===== config.mk =====
export PLATFORM = ihp-sg13g2
export DESIGN_NAME = alu_result_stage
export DESIGN_NICKNAME = d
export VERILOG_FILES = /design/src/rtl/alu_result_stage.sv
export SDC_FILE = /design/constraint.sdc
export NUM_CORES = 1
export LEC_CHECK = 0
export BUFFER_PORTS_ARGS = -buffer_cell sg13g2_buf_4
export CORE_UTILIZATION = 45
export DETAILED_ROUTE_END_ITERATION = 12
export PLACE_DENSITY = 0.72
export SYNTH_ARGS = -nofsm -noshare
export SYNTH_HDL_FRONTEND = slang
export SYNTH_SLANG_ARGS = --single-unit

===== constraint.sdc =====
create_clock -name clock -period 1.1 [get_ports clock]
set_input_delay 0.055 -clock clock [delete_from_list [all_inputs] [get_ports clock]]
set_output_delay 0.055 -clock clock [all_outputs]
set_load 0.01 [all_outputs]

===== src/rtl/alu_result_stage.sv =====
// alu_result_stage: multi-cycle capture stage that sits directly after the ALU.
// Latency: Z captured ALU_WAIT (or MULDIV_WAIT for mul/div) edges after start; mul/div add one COMMIT cycle for HI/LO.
// Backpressure: none; start is ignored while busy and requests are never queued.
//
// Ports:
//   clock       - system clock, all state updates on the rising edge
//   clear       - synchronous active-high reset, aborts any operation in flight
//   start       - request; accepted only in IDLE or DONE
//   opcode      - ALU opcode, held stable by upstream until done
//   alu_c       - 64-bit combinational ALU result
//   busy        - high while in WAIT or COMMIT
//   done        - one-cycle completion pulse
//   illegal_op  - qualifies done when the accepted opcode was illegal
//   z_hi, z_lo  - captured Z register pair
//   hi_out, lo_out - HI/LO registers, written only by mul/div
//
// Optional build macro ALU_RESULT_FLAGS_EN adds zero_flag / neg_flag outputs,
// registered at the Z capture edge.

module alu_result_stage #(
  parameter int unsigned ALU_WAIT    = 1,
  parameter int unsigned MULDIV_WAIT = 4
) (
  input  logic        clock,
  input  logic        clear,
  input  logic        start,
  input  logic [4:0]  opcode,
  input  logic [63:0] alu_c,
  output logic        busy,
  output logic        done,
  output logic        illegal_op,
  output logic [31:0] z_hi,
  output logic [31:0] z_lo,
  output logic [31:0] hi_out,
  output logic [31:0] lo_out
`ifdef ALU_RESULT_FLAGS_EN
  ,
  output logic        zero_flag,
  output logic        neg_flag
`endif
);

  // Counter only ever holds W-1 down to 0, so size it for the larger wait.
  localparam int unsigned MAX_WAIT = (ALU_WAIT > MULDIV_WAIT) ? ALU_WAIT : MULDIV_WAIT;
  localparam int unsigned CNT_W    = $clog2(MAX_WAIT + 1);

  localparam logic [CNT_W-1:0] ALU_LOAD    = CNT_W'(ALU_WAIT - 1);
  localparam logic [CNT_W-1:0] MULDIV_LOAD = CNT_W'(MULDIV_WAIT - 1);
  localparam logic [CNT_W-1:0] CNT_ONE     = CNT_W'(1);

  localparam logic [4:0] OP_MUL = 5'b01111;
  localparam logic [4:0] OP_DIV = 5'b10000;

  typedef enum logic [1:0] {
    S_IDLE   = 2'd0,
    S_WAIT   = 2'd1,
    S_COMMIT = 2'd2,
    S_DONE   = 2'd3
  } state_t;

  state_t             state_q;
  logic [CNT_W-1:0]   cnt_q;
  logic [4:0]         op_q;
  logic [63:0]        z_q;
  logic [31:0]        hi_q;
  logic [31:0]        lo_q;
  logic               busy_q;
  logic               done_q;
  logic               illegal_q;
`ifdef ALU_RESULT_FLAGS_EN
  logic               zero_q;
  logic               neg_q;
  logic               zero_d;
  logic               neg_d;
`endif

  logic               accept;
  logic               op_legal;
  logic               op_muldiv_in;
  logic               op_muldiv_q;
  logic [CNT_W-1:0]   cnt_load_d;

  // IDLE and DONE are the only non-busy states, so acceptance is possible in both;
  // accepting in DONE gives back-to-back operation without an idle bubble.
  assign accept = start && ((state_q == S_IDLE) || (state_q == S_DONE));

  // Legal ranges are 3..10 and 12..18; 11 is a hole in the ALU encoding.
  assign op_legal = ((opcode >= 5'd3)  && (opcode <= 5'd10)) ||
                    ((opcode >= 5'd12) && (opcode <= 5'd18));

  assign op_muldiv_in = (opcode == OP_MUL) || (opcode == OP_DIV);
  assign op_muldiv_q  = (op_q   == OP_MUL) || (op_q   == OP_DIV);

  assign cnt_load_d = op_muldiv_in ? MULDIV_LOAD : ALU_LOAD;

`ifdef ALU_RESULT_FLAGS_EN
  // Mul/div results are full 64-bit quantities for zero detection; single-word ops
  // only own the low half. Sign comes from the product MSB for mul, and from the
  // low word otherwise (quotient sign for div).
  always_comb begin
    zero_d = 1'b0;
    neg_d  = 1'b0;
    if (op_muldiv_q) begin
      zero_d = (alu_c == 64'd0);
    end else begin
      zero_d = (alu_c[31:0] == 32'd0);
    end
    if (op_q == OP_MUL) begin
      neg_d = alu_c[63];
    end else begin
      neg_d = alu_c[31];
    end
  end
`endif

  always_ff @(posedge clock) begin
    if (clear) begin
      state_q   <= S_IDLE;
      cnt_q     <= '0;
      op_q      <= '0;
      z_q       <= '0;
      hi_q      <= '0;
      lo_q      <= '0;
      busy_q    <= 1'b0;
      done_q    <= 1'b0;
      illegal_q <= 1'b0;
`ifdef ALU_RESULT_FLAGS_EN
      zero_q    <= 1'b0;
      neg_q     <= 1'b0;
`endif
    end else begin
      case (state_q)
        S_IDLE, S_DONE: begin
          if (accept) begin
            op_q <= opcode;
            if (op_legal) begin
              state_q   <= S_WAIT;
              cnt_q     <= cnt_load_d;
              busy_q    <= 1'b1;
              done_q    <= 1'b0;
              illegal_q <= 1'b0;
            end else begin
              // Illegal ops short-circuit to DONE; Z/HI/LO are left untouched.
              state_q   <= S_DONE;
              busy_q    <= 1'b0;
              done_q    <= 1'b1;
              illegal_q <= 1'b1;
            end
          end else begin
            state_q   <= S_IDLE;
            busy_q    <= 1'b0;
            done_q    <= 1'b0;
            illegal_q <= 1'b0;
          end
        end

        S_WAIT: begin
          if (cnt_q != '0) begin
            cnt_q <= cnt_q - CNT_ONE;
          end else begin
            // Result has settled: capture all 64 bits, upper half included.
            z_q <= alu_c;
`ifdef ALU_RESULT_FLAGS_EN
            zero_q <= zero_d;
            neg_q  <= neg_d;
`endif
            if (op_muldiv_q) begin
              state_q <= S_COMMIT;
            end else begin
              state_q <= S_DONE;
              busy_q  <= 1'b0;
              done_q  <= 1'b1;
            end
          end
        end

        S_COMMIT: begin
          // For div the ALU packs remainder high and quotient low, so the
          // same split serves both mul and div.
          hi_q    <= z_q[63:32];
          lo_q    <= z_q[31:0];
          state_q <= S_DONE;
          busy_q  <= 1'b0;
          done_q  <= 1'b1;
        end

        default: begin
          state_q   <= S_IDLE;
          busy_q    <= 1'b0;
          done_q    <= 1'b0;
          illegal_q <= 1'b0;
        end
      endcase
    end
  end

  assign busy       = busy_q;
  assign done       = done_q;
  assign illegal_op = illegal_q;
  assign z_hi       = z_q[63:32];
  assign z_lo       = z_q[31:0];
  assign hi_out     = hi_q;
  assign lo_out     = lo_q;
`ifdef ALU_RESULT_FLAGS_EN
  assign zero_flag  = zero_q;
  assign neg_flag   = neg_q;
`endif

endmodule


-- Word-level counts from Yosys, hierarchy flattened
Cells that the tools add are included.
- shift operators: 0
- bitwise gates (word level): 1
- $lt $le $gt $ge: 4
- multiplexer cells: 20
- equality and inequality tests: 12
- $mul: 0
- divide/modulo/power cells: 0
- reduce and logical (&&, ||, !) cells: 15
- add/sub/neg operators: 1
- operators with widths (kind ; count):
    $eq A5 B4 Y1 const B ; 2
    $eq A5 B5 Y1 const B ; 2
    $ne A2 B2 Y1 const B ; 5
    $mux W1 ; 9
    $mux W3 ; 3
    $mux W2 ; 4
    $pmux W1 S3 ; 2
    $pmux W2 S3 ; 1
    $pmux W3 S2 ; 1
    $reduce_and A2 Y1 ; 3
    $ge A5 B2 Y1 const B ; 1
    $ge A5 B4 Y1 const B ; 1
    $le A5 B4 Y1 const B ; 1
    $le A5 B5 Y1 const B ; 1
    $eq A2 B2 Y1 const B ; 2
    $logic_or A1 B1 Y1 ; 4
    $reduce_and A4 Y1 ; 1
    $logic_and A1 B1 Y1 ; 3
    $reduce_bool A3 Y1 ; 1
    $sub A3 B1 Y3 const B ; 1
    $eq A2 B1 Y1 const B ; 1
    $logic_not A2 Y1 ; 1
    $reduce_bool A2 Y1 ; 1
    $reduce_or A2 Y1 ; 1
    $not A1 Y1 ; 1
- memory bits (writable): 0
- bits in read-only memories: 0
- memories kept: 0
- word-level logic and storage cells: 62
- bits of input ports: 72
- flip-flop bits (word level): 141
- bits in latches: 0

-- Logic depth before layout (Yosys ltp)
Gate-level depths: netlist (run 1).
- word-level depth: 6
- gate-level depth with buffers: 7
- depth with buffers taken out: 5

-- Worst setup path before layout (run 1)
Ideal clock, no wire load.
- path kind: register -> register
- from: reg state_q[0]
- to: reg z_q[35]
- library setup time: 0.126 ns
- buffers on the path: 3
- clock period less this slack: 0.921 ns
- stages on the path, launching flop included: 8
- setup slack: 0.179 ns
- arrival: 0.795 ns
- cell sequence: dfrbpq_1 -> buf_8 -> nor2b_1 -> and2_1 -> buf_8 -> buf_8 -> nand2_1 -> a21oi_1
- word-level cells in the longest chain between the ends: 2
- ends and longest elaborated chain (element ; RTL line ; source):
    start, declared ; 61 ; state_t state_q;
    start signal, assigned ; 118 ; state_q <= S_IDLE;
    start signal, assigned ; 137 ; state_q <= S_WAIT;
    start signal, assigned ; 144 ; state_q <= S_DONE;
    $eq A2 B1 Y1 ; 132 ; case (state_q)
    $reduce_and A2 Y1 (no source line) ; n/a ;
    end signal, assigned ; 162 ; z_q <= alu_c;
    end, declared ; 64 ; logic [63:0] z_q;
No other way between the ends.
A chain may end at the register's enable or synchronous reset.

-- Worst setup path after layout (run 1)
- from: reg state_q[0]
- to: reg op_q[1]
- word-level cells in the longest chain between the ends: 4
- elaborated cells between the ends (all ways): 6
- classes of those cells: 1 x eq/ne; 5 x reduce/logical
- ends and longest elaborated chain (element ; RTL line ; source):
    $eq A2 B2 Y1 / $logic_not A2 Y1 (equally long branches) ; 85, 132 ;
    $logic_or A1 B1 Y1 ; 85 ; assign accept = start && ((state_q == S_IDLE) || (state_q == S_DONE));
    $logic_and A1 B1 Y1 ; 85 ;
    $reduce_and A2 Y1 (no source line) * ; n/a ;
    end signal, assigned ; 135 ; op_q <= opcode;
    end, declared ; 63 ; logic [4:0] op_q;
Every way passes the cells marked *; elsewhere a longest branch is shown, timed or not.

==> flow_summary.ini, run 1 <==
[clocking]
cts_buffer_depth = 3
numCtsBuffers = 49
clkTransAtPathRegs_ns = 0.03
cts_tree = built
cts_num_sinks = 141
clk_latency_ns = 0.37
cts_root_buf = buf_8
htree_levels = 5

[sta]
period_share_pct = 94.4
fin_skew_ns = 0.00622
worst_pin_slew_ns = 0.183
finalSetupViolCount = 0
period_minus_slack_ns = 1.04
finalHoldViolations = 0
drv_slew = 0
timing.fmax_mhz = 963
drv_fanout = 1
relSlewSlack_pct = 92.7

[synthesis]
synth_area_sq_um = 11200
synth_seq_cells = 141
yosysWarnings = 1
synth-xor-area-share_pct = 0
synthCells = 642
synth.avg_cell_area_sq_um = 17.4
synth_compound_area_share_pct = 11.7
yosysSeqAreaShare_pct = 61.8
synthMuxAreaShare_pct = 0.650
yosys_most_used_dff = dfrbpq_1
synth_cell_types = 29
synth_comb_area_leader = simple AND/OR/NAND/NOR gates
synth-simple-area-share_pct = 20.5

[global_route]
grt_max_degree = 17
overflow = 0
antenna_found_initial = 0
grt_pass1_vias = 5976
grt_pass1_wl_um = 41700
grtUsageTotal_pct = 9.97

[final_layout]
nFillCells = 1048
diodes = 0
utilization_pct = 74.3
layout.nets = 1212
drive_above_1_share_pct = 24.8
final_cells = 1151
seq_area_sq_um = 6910
final_cell_mix = nand2_1 (258), buf_4 (205), dfrbpq_1 (141), tiehi (141), a21oi_1 (133)
layout_commonest_cell = nand2_1
area_growth_pct = 61.9
multi_input_area_sq_um = 3670

[pwr]
power_density_nw_per_um2 = 836
leakage_nw = 558
peakVddDrop_v = 0.0148
p_total_mw = 15.1

[setup_path]
crit_path_cell_trace = buf_1 > nand2b_2 > nand3_1 > buf_2 > mux2_1 > nor2b_1
critPathKind = flop to flop
critPathSlowestCell = dfrbpq_1
worstPathArrival_ns = 1.29
startpoint_type = flop
worstPathMaxFanout = 6
cp-end-kind = flop
required_ns = 1.35
worst-r2r-cell-count = 6
slowest_delay_ns = 0.20

[floorplan]
start_util_pct = 45.9
num_rows = 41
dieArea_sq_um = 37100
core_sq_um = 24300
num_tap_cells = 0
io_pins = 203
die_x_um = 193
die_y_um = 193

[place]
dp_hpwl_um = 20000
gp_congestion = 0.542
numPortBuffers = 202
place_inst = 1018

[worst_hold_path]
hold_depth = 4
hp-class = primary input to flop

[job]
max-cap-violations = 0

[run_status]
violations = fanout limit
status = finished, violations left

[routing]
routed-via-count = 5645
firstDrtPassIters = 4
dr.first_iter.drc_count = 239
postRouteAntennaNets = 0
wl_per_cell_um = 23.6
vias_per_cell = 4.90
routed_wirelength_um = 27200
drcViolationCount = 0
## critical path, delay by kind of cell (launching register included)
| family | cells | cell delay, ns |
|---|---|---|
| AND/OR/NAND/NOR | 3 | 0.28 |
| flip-flops | 1 | 0.20 |
| buffers and inverters | 2 | 0.27 |
| multiplexers | 1 | 0.17 |
## cells in the mapped netlist, types with 2 or more instances
library cell	n	area share (%)
nand2_1	258	17
or3_1	2	0.23
a21oi_1	133	11
buf_1	18	1.2
buf_8	8	1.7
nor2b_1	7	0.57
nor4_1	4	0.39
nor3_2	2	0.29
inv_1	8	0.39
or2_1	2	0.16
nand3_1	2	0.16
nor2_1	10	0.65
buf_2	12	0.97
a21o_1	3	0.34
a22oi_1	3	0.29
nand2b_1	2	0.16
and2_1	3	0.24
buf_4	8	1.0
o21ai_1	2	0.16
mux2_1	4	0.65
nor3_1	3	0.24
dfrbpq_1	141	62
## layer usage
| layer | GRT usage, % | wire length (um) |
|---|---|---|
| Metal2 | 25.6 | 15400 |
| Metal3 | 15.2 | 11400 |
| Metal4 | 0.217 | 389 |
| Metal5 | 0 | 7 |
## logic make-up after synthesis
family	after synthesis
and+or+nand+nor	300
AOI/OAI and AO/OA	142
DFF	141
buffers and inverters	54
muxes	4
other	1
## registers in the layout, summed over array words and instances (netlist names)
register and cells:
busy 1, z_q 64, cnt_q 3, state_q 2, hi_out 32, done 1, lo_out 32, op_q 5
illegal_op 1
## where the power goes
group | internal [mW] | switching, mW
Combinational | 0.764 | 0.689
Clock | 4.34 | 1.89
Sequential | 7.30 | 0.130
Total | 12.4 | 2.71
## metrics by stage
stage               TNS [ns]  instance area (sq um)  worst slack, ns  hold WS [ns]
floorplan                  0                  12200            0.179         0.161
CTS                        0                  18100           0.0162         0.211
finish                     0                  18100           0.0617         0.237
global placement           0                  15300           0.0928         0.224
detailed placement         0                  15300           0.0199         0.228
global route        -0.00648                  18100         -0.00441         0.218
## layout make-up
type                       count  share of cell area [%]
multi-input combinational    446                    20.3
clock buffer                  49                    8.32
timing repair buffer         353                    26.9
sequential                   141                    38.2
tie                          141                    5.66
inverter                       8                   0.241
clock inverter                13                   0.391
## path summary, 6_finish.rpt
kind                                         startpoint                   end  slack [ns]
worst max-delay path            state_q[0]$_SDFFE_PP0P_  op_q[1]$_SDFFE_PP0P_        0.06
worst max register to register  state_q[0]$_SDFFE_PP0P_  op_q[1]$_SDFFE_PP0P_        0.06
worst min-delay path                           alu_c[5]   z_q[5]$_SDFFE_PP0P_        0.24
worst min register to register        done$_SDFFE_PP0P_     done$_SDFFE_PP0P_        0.29
## timing repair
item	CTS	global route
setup endpoints to repair	0	44
hold buffers	71	0
hold endpoints to repair	73	0
setup buffers	0	0
gates resized for setup	0	5
No activity file was read; power rests on OpenSTA's default activity.
==> run 2, diff against run 1 <==
ABC_AREA = 1   (was not set)
PLACE_DENSITY = 0.73   (was 0.72)
==> run 2 against run 1 <==
The run still ends with fanout limit unresolved. Global-route usage grew 0.59 points. Combinational power grew to 2.5 times the previous value. Design area shrank 0.84%. Routed wire length grew 3.0%. Sequential power grew 19%. Non-clock buffer count grew 11. Synthesized cell count shrank 7.2%. Die area shrank 3.9%. Count of clock-buffer cells in the layout is the same. Sequential share of layout area grew 0.35 points. Hold slack lost 0.034 ns. Critical path type unchanged. Largest cell class unchanged. Highest routed layer is now Metal4.
==> flow_summary.ini, run 2 <==
[final_layout]
drive_above_1_share_pct = 26.9
area_growth_pct = 68.5
layout.nets = 1180
utilization_pct = 77.4
largest_reg_flops = 64
regMostFlops = z_q
final_cell_mix = buf_4 (210), tiehi (141), dfrbpq_1 (139)
layout_commonest_cell = buf_4
diodes = 0

[global_route]
grt.metal4_usage_pct = 0.563
use_metal3_pct = 14.2
grt_use_metal2_pct = 29.4
grt_max_degree = 17
grtUsageTotal_pct = 10.6
antenna_found_initial = 0
grt_pass1_vias = 5972
grt_pass1_wl_um = 42700
grt.busiest_layer = Metal2
overflow = 0

[synthesis]
synth_common_cells = dfrbpq_1 (141), a21oi_1 (139), o21ai_1 (135), inv_1 (80), buf_1 (35)
yosysWarnings = 1
synth_cell_types = 18
yosys_most_used_dff = dfrbpq_1
post-synth-top-count-cell = dfrbpq_1
yosysSeqAreaShare_pct = 64.9
synthTopCellsByArea = dfrbpq_1 (65%), a21oi_1 (12%), o21ai_1 (12%), inv_1 (4.1%), buf_1 (2.4%)
synth_area_sq_um = 10600
synth.avg_cell_area_sq_um = 17.8
synth_top_area_share_pct = 64.9
synth_top_area_cell = dfrbpq_1
synth_seq_cells = 141
synthCells = 596

[sta]
fin_skew_ns = 0.00561
timing.fmax_mhz = 933
relSlewSlack_pct = 93.0
worst_slack_ns = 0.0281
rsz0062_at_grt = true
worst_pin_slew_ns = 0.174
period_minus_slack_ns = 1.07
drv_fanout = 1
drv_slew = 0
finalHoldViolations = 0
finalSetupViolCount = 0
period_share_pct = 97.4

[setup_path]
worstPathArrival_ns = 1.31
crit_path_frequent_cell = nor2_2
startpoint_type = flop
critical_path_buf_inv_count = 3
required_ns = 1.34
cp-end-kind = flop
worstPathMaxFanout = 7
crit_path_cell_trace = nor2_2 > nand2_2 > nor2_2 > inv_4 > buf_8 > buf_2 > o21ai_1 > a21oi_2
critPathSlowestCell = dfrbpq_2
slowest_delay_ns = 0.19
critPathKind = flop to flop
path_delay_family = buffers and inverters

[place]
dp_hpwl_um = 20800
preCtsSetupSlack_ns = -0.0674
gp_congestion = 0.578
numPortBuffers = 202

[floorplan]
core_sq_um = 23200
start_util_pct = 45.9
die_y_um = 189
num_rows = 40
dieArea_sq_um = 35600
num_tap_cells = 0
io_pins = 203
die_x_um = 189

[routing]
dr.first_iter.drc_count = 404
drcViolationCount = 0
wl_per_cell_um = 25.0
routed-via-count = 5761
routed_wirelength_um = 28000
wirelength_metal2_um = 16400
route.metal4.wl_um = 964
wl_metal3_um = 10600
firstDrtPassIters = 4
postRouteAntennaNets = 0
vias_per_cell = 5.15

[pwr]
leakage_nw = 517
peakVddDrop_v = 0.0179
p_total_mw = 18.7
power_density_nw_per_um2 = 1040

[worst_hold_path]
hp-class = primary input to flop

[clocking]
cts_tree = built
htree_levels = 5
clkTransAtPathRegs_ns = 0.03
cts_num_sinks = 141
numCtsBuffers = 49
cts_buffer_depth = 3
clk_latency_ns = 0.37
cts_root_buf = buf_8

[run_status]
status = finished, violations left
violations = fanout limit

[job]
max-cap-violations = 0
[run 2: cell count changes after synthesis, moves of 6 or more]
cell,delta
buf_4,-8
inv_1,+72
nand2_1,-237
buf_8,-8
buf_1,+17
a21oi_1,+6
o21ai_1,+133
nand3_1,+6
[run 2: worst paths after layout]
| check | start | endpoint | slack [ns] | cells past startpoint |
|---|---|---|---|---|
| max reg2reg | cnt_q[0]$_SDFFE_PP0P_ | z_q[9]$_SDFFE_PP0P_ | 0.03 | 8 |
| min reg2reg | done$_SDFFE_PP0P_ | done$_SDFFE_PP0P_ | 0.30 | 2 |
| max | cnt_q[0]$_SDFFE_PP0P_ | z_q[9]$_SDFFE_PP0P_ | 0.03 | 8 |
| min | clear | illegal_op$_SDFFE_PP0P_ | 0.20 | 3 |
[run 2: worst register-to-register path: cells and delay by family, from the launching register on]
| family | cells | stage delay (ns) |
|---|---|---|
| AO/OA/AOI/OAI | 2 | 0.25 |
| buffers and inverters | 3 | 0.26 |
| flip-flops | 1 | 0.19 |
| AND/OR/NAND/NOR | 3 | 0.25 |
[run 2: repair_timing]
| action | in CTS | in global routing |
|---|---|---|
| endpoints found under the setup margin | 51 | 95 |
| gates resized for setup | 3 | 21 |
| setup buffers | 1 | 3 |
| cloned | 0 | 0 |
| hold buffers | 71 | 0 |
| pin swaps | 1 | 10 |
| hold endpoints to repair | 72 | 0 |
[run 2: final cells by class]
type / count / area (sq um)
flip-flops and latches: 141 / 6910
fillers: 877 / 5230
repair buffers: 364 / 4990
multi-input cells: 329 / 2960
clock buffers: 49 / 1500
tie cells: 141 / 1020
inverters: 82 / 463
clock inverters: 13 / 70.8
[run 2: metrics by stage]
stage / hold slack (ns) / TNS [ns] / instance area, sq um / std cells
4_1_cts: 0.183 / 0 / 17800 / 1116
2_1_floorplan: 0.108 / 0 / 11700 / 736
3_5_place_dp: 0.201 / -1.39 / 15100 / 982
3_3_place_gp: 0.198 / 0 / 15100 / 982
6_report: 0.203 / 0 / 17900 / 1119
5_1_grt: 0.182 / -0.0959 / 17900 / 1119
[run 2: report_power, final]
| part | switching (mW) | total (mW) | internal, mW |
|---|---|---|---|
| logic | 1.79 | 3.67 | 1.88 |
| clock network | 1.84 | 6.18 | 4.34 |
| registers | 0.446 | 8.84 | 8.39 |
| total | 4.07 | 18.7 | 14.6 |
[run 2: logic make-up after synthesis]
group,count (synthesis),synth area share (%)
AO/OA/AOI/OAI,274,23.4
buffers and inverters,125,7.37
flip-flops,141,64.9
other,1,0.0682
AND/OR/NAND/NOR,55,4.26
[run 2: routing by layer]
| metal | vias up | part of all wire [%] |
|---|---|---|
| Metal1 | 3025 | - |
| Metal2 | 2594 | 59 |
| Metal3 | 142 | 38 |
| Metal4 | 0 | 3.4 |
| Metal5 | - | 0 |
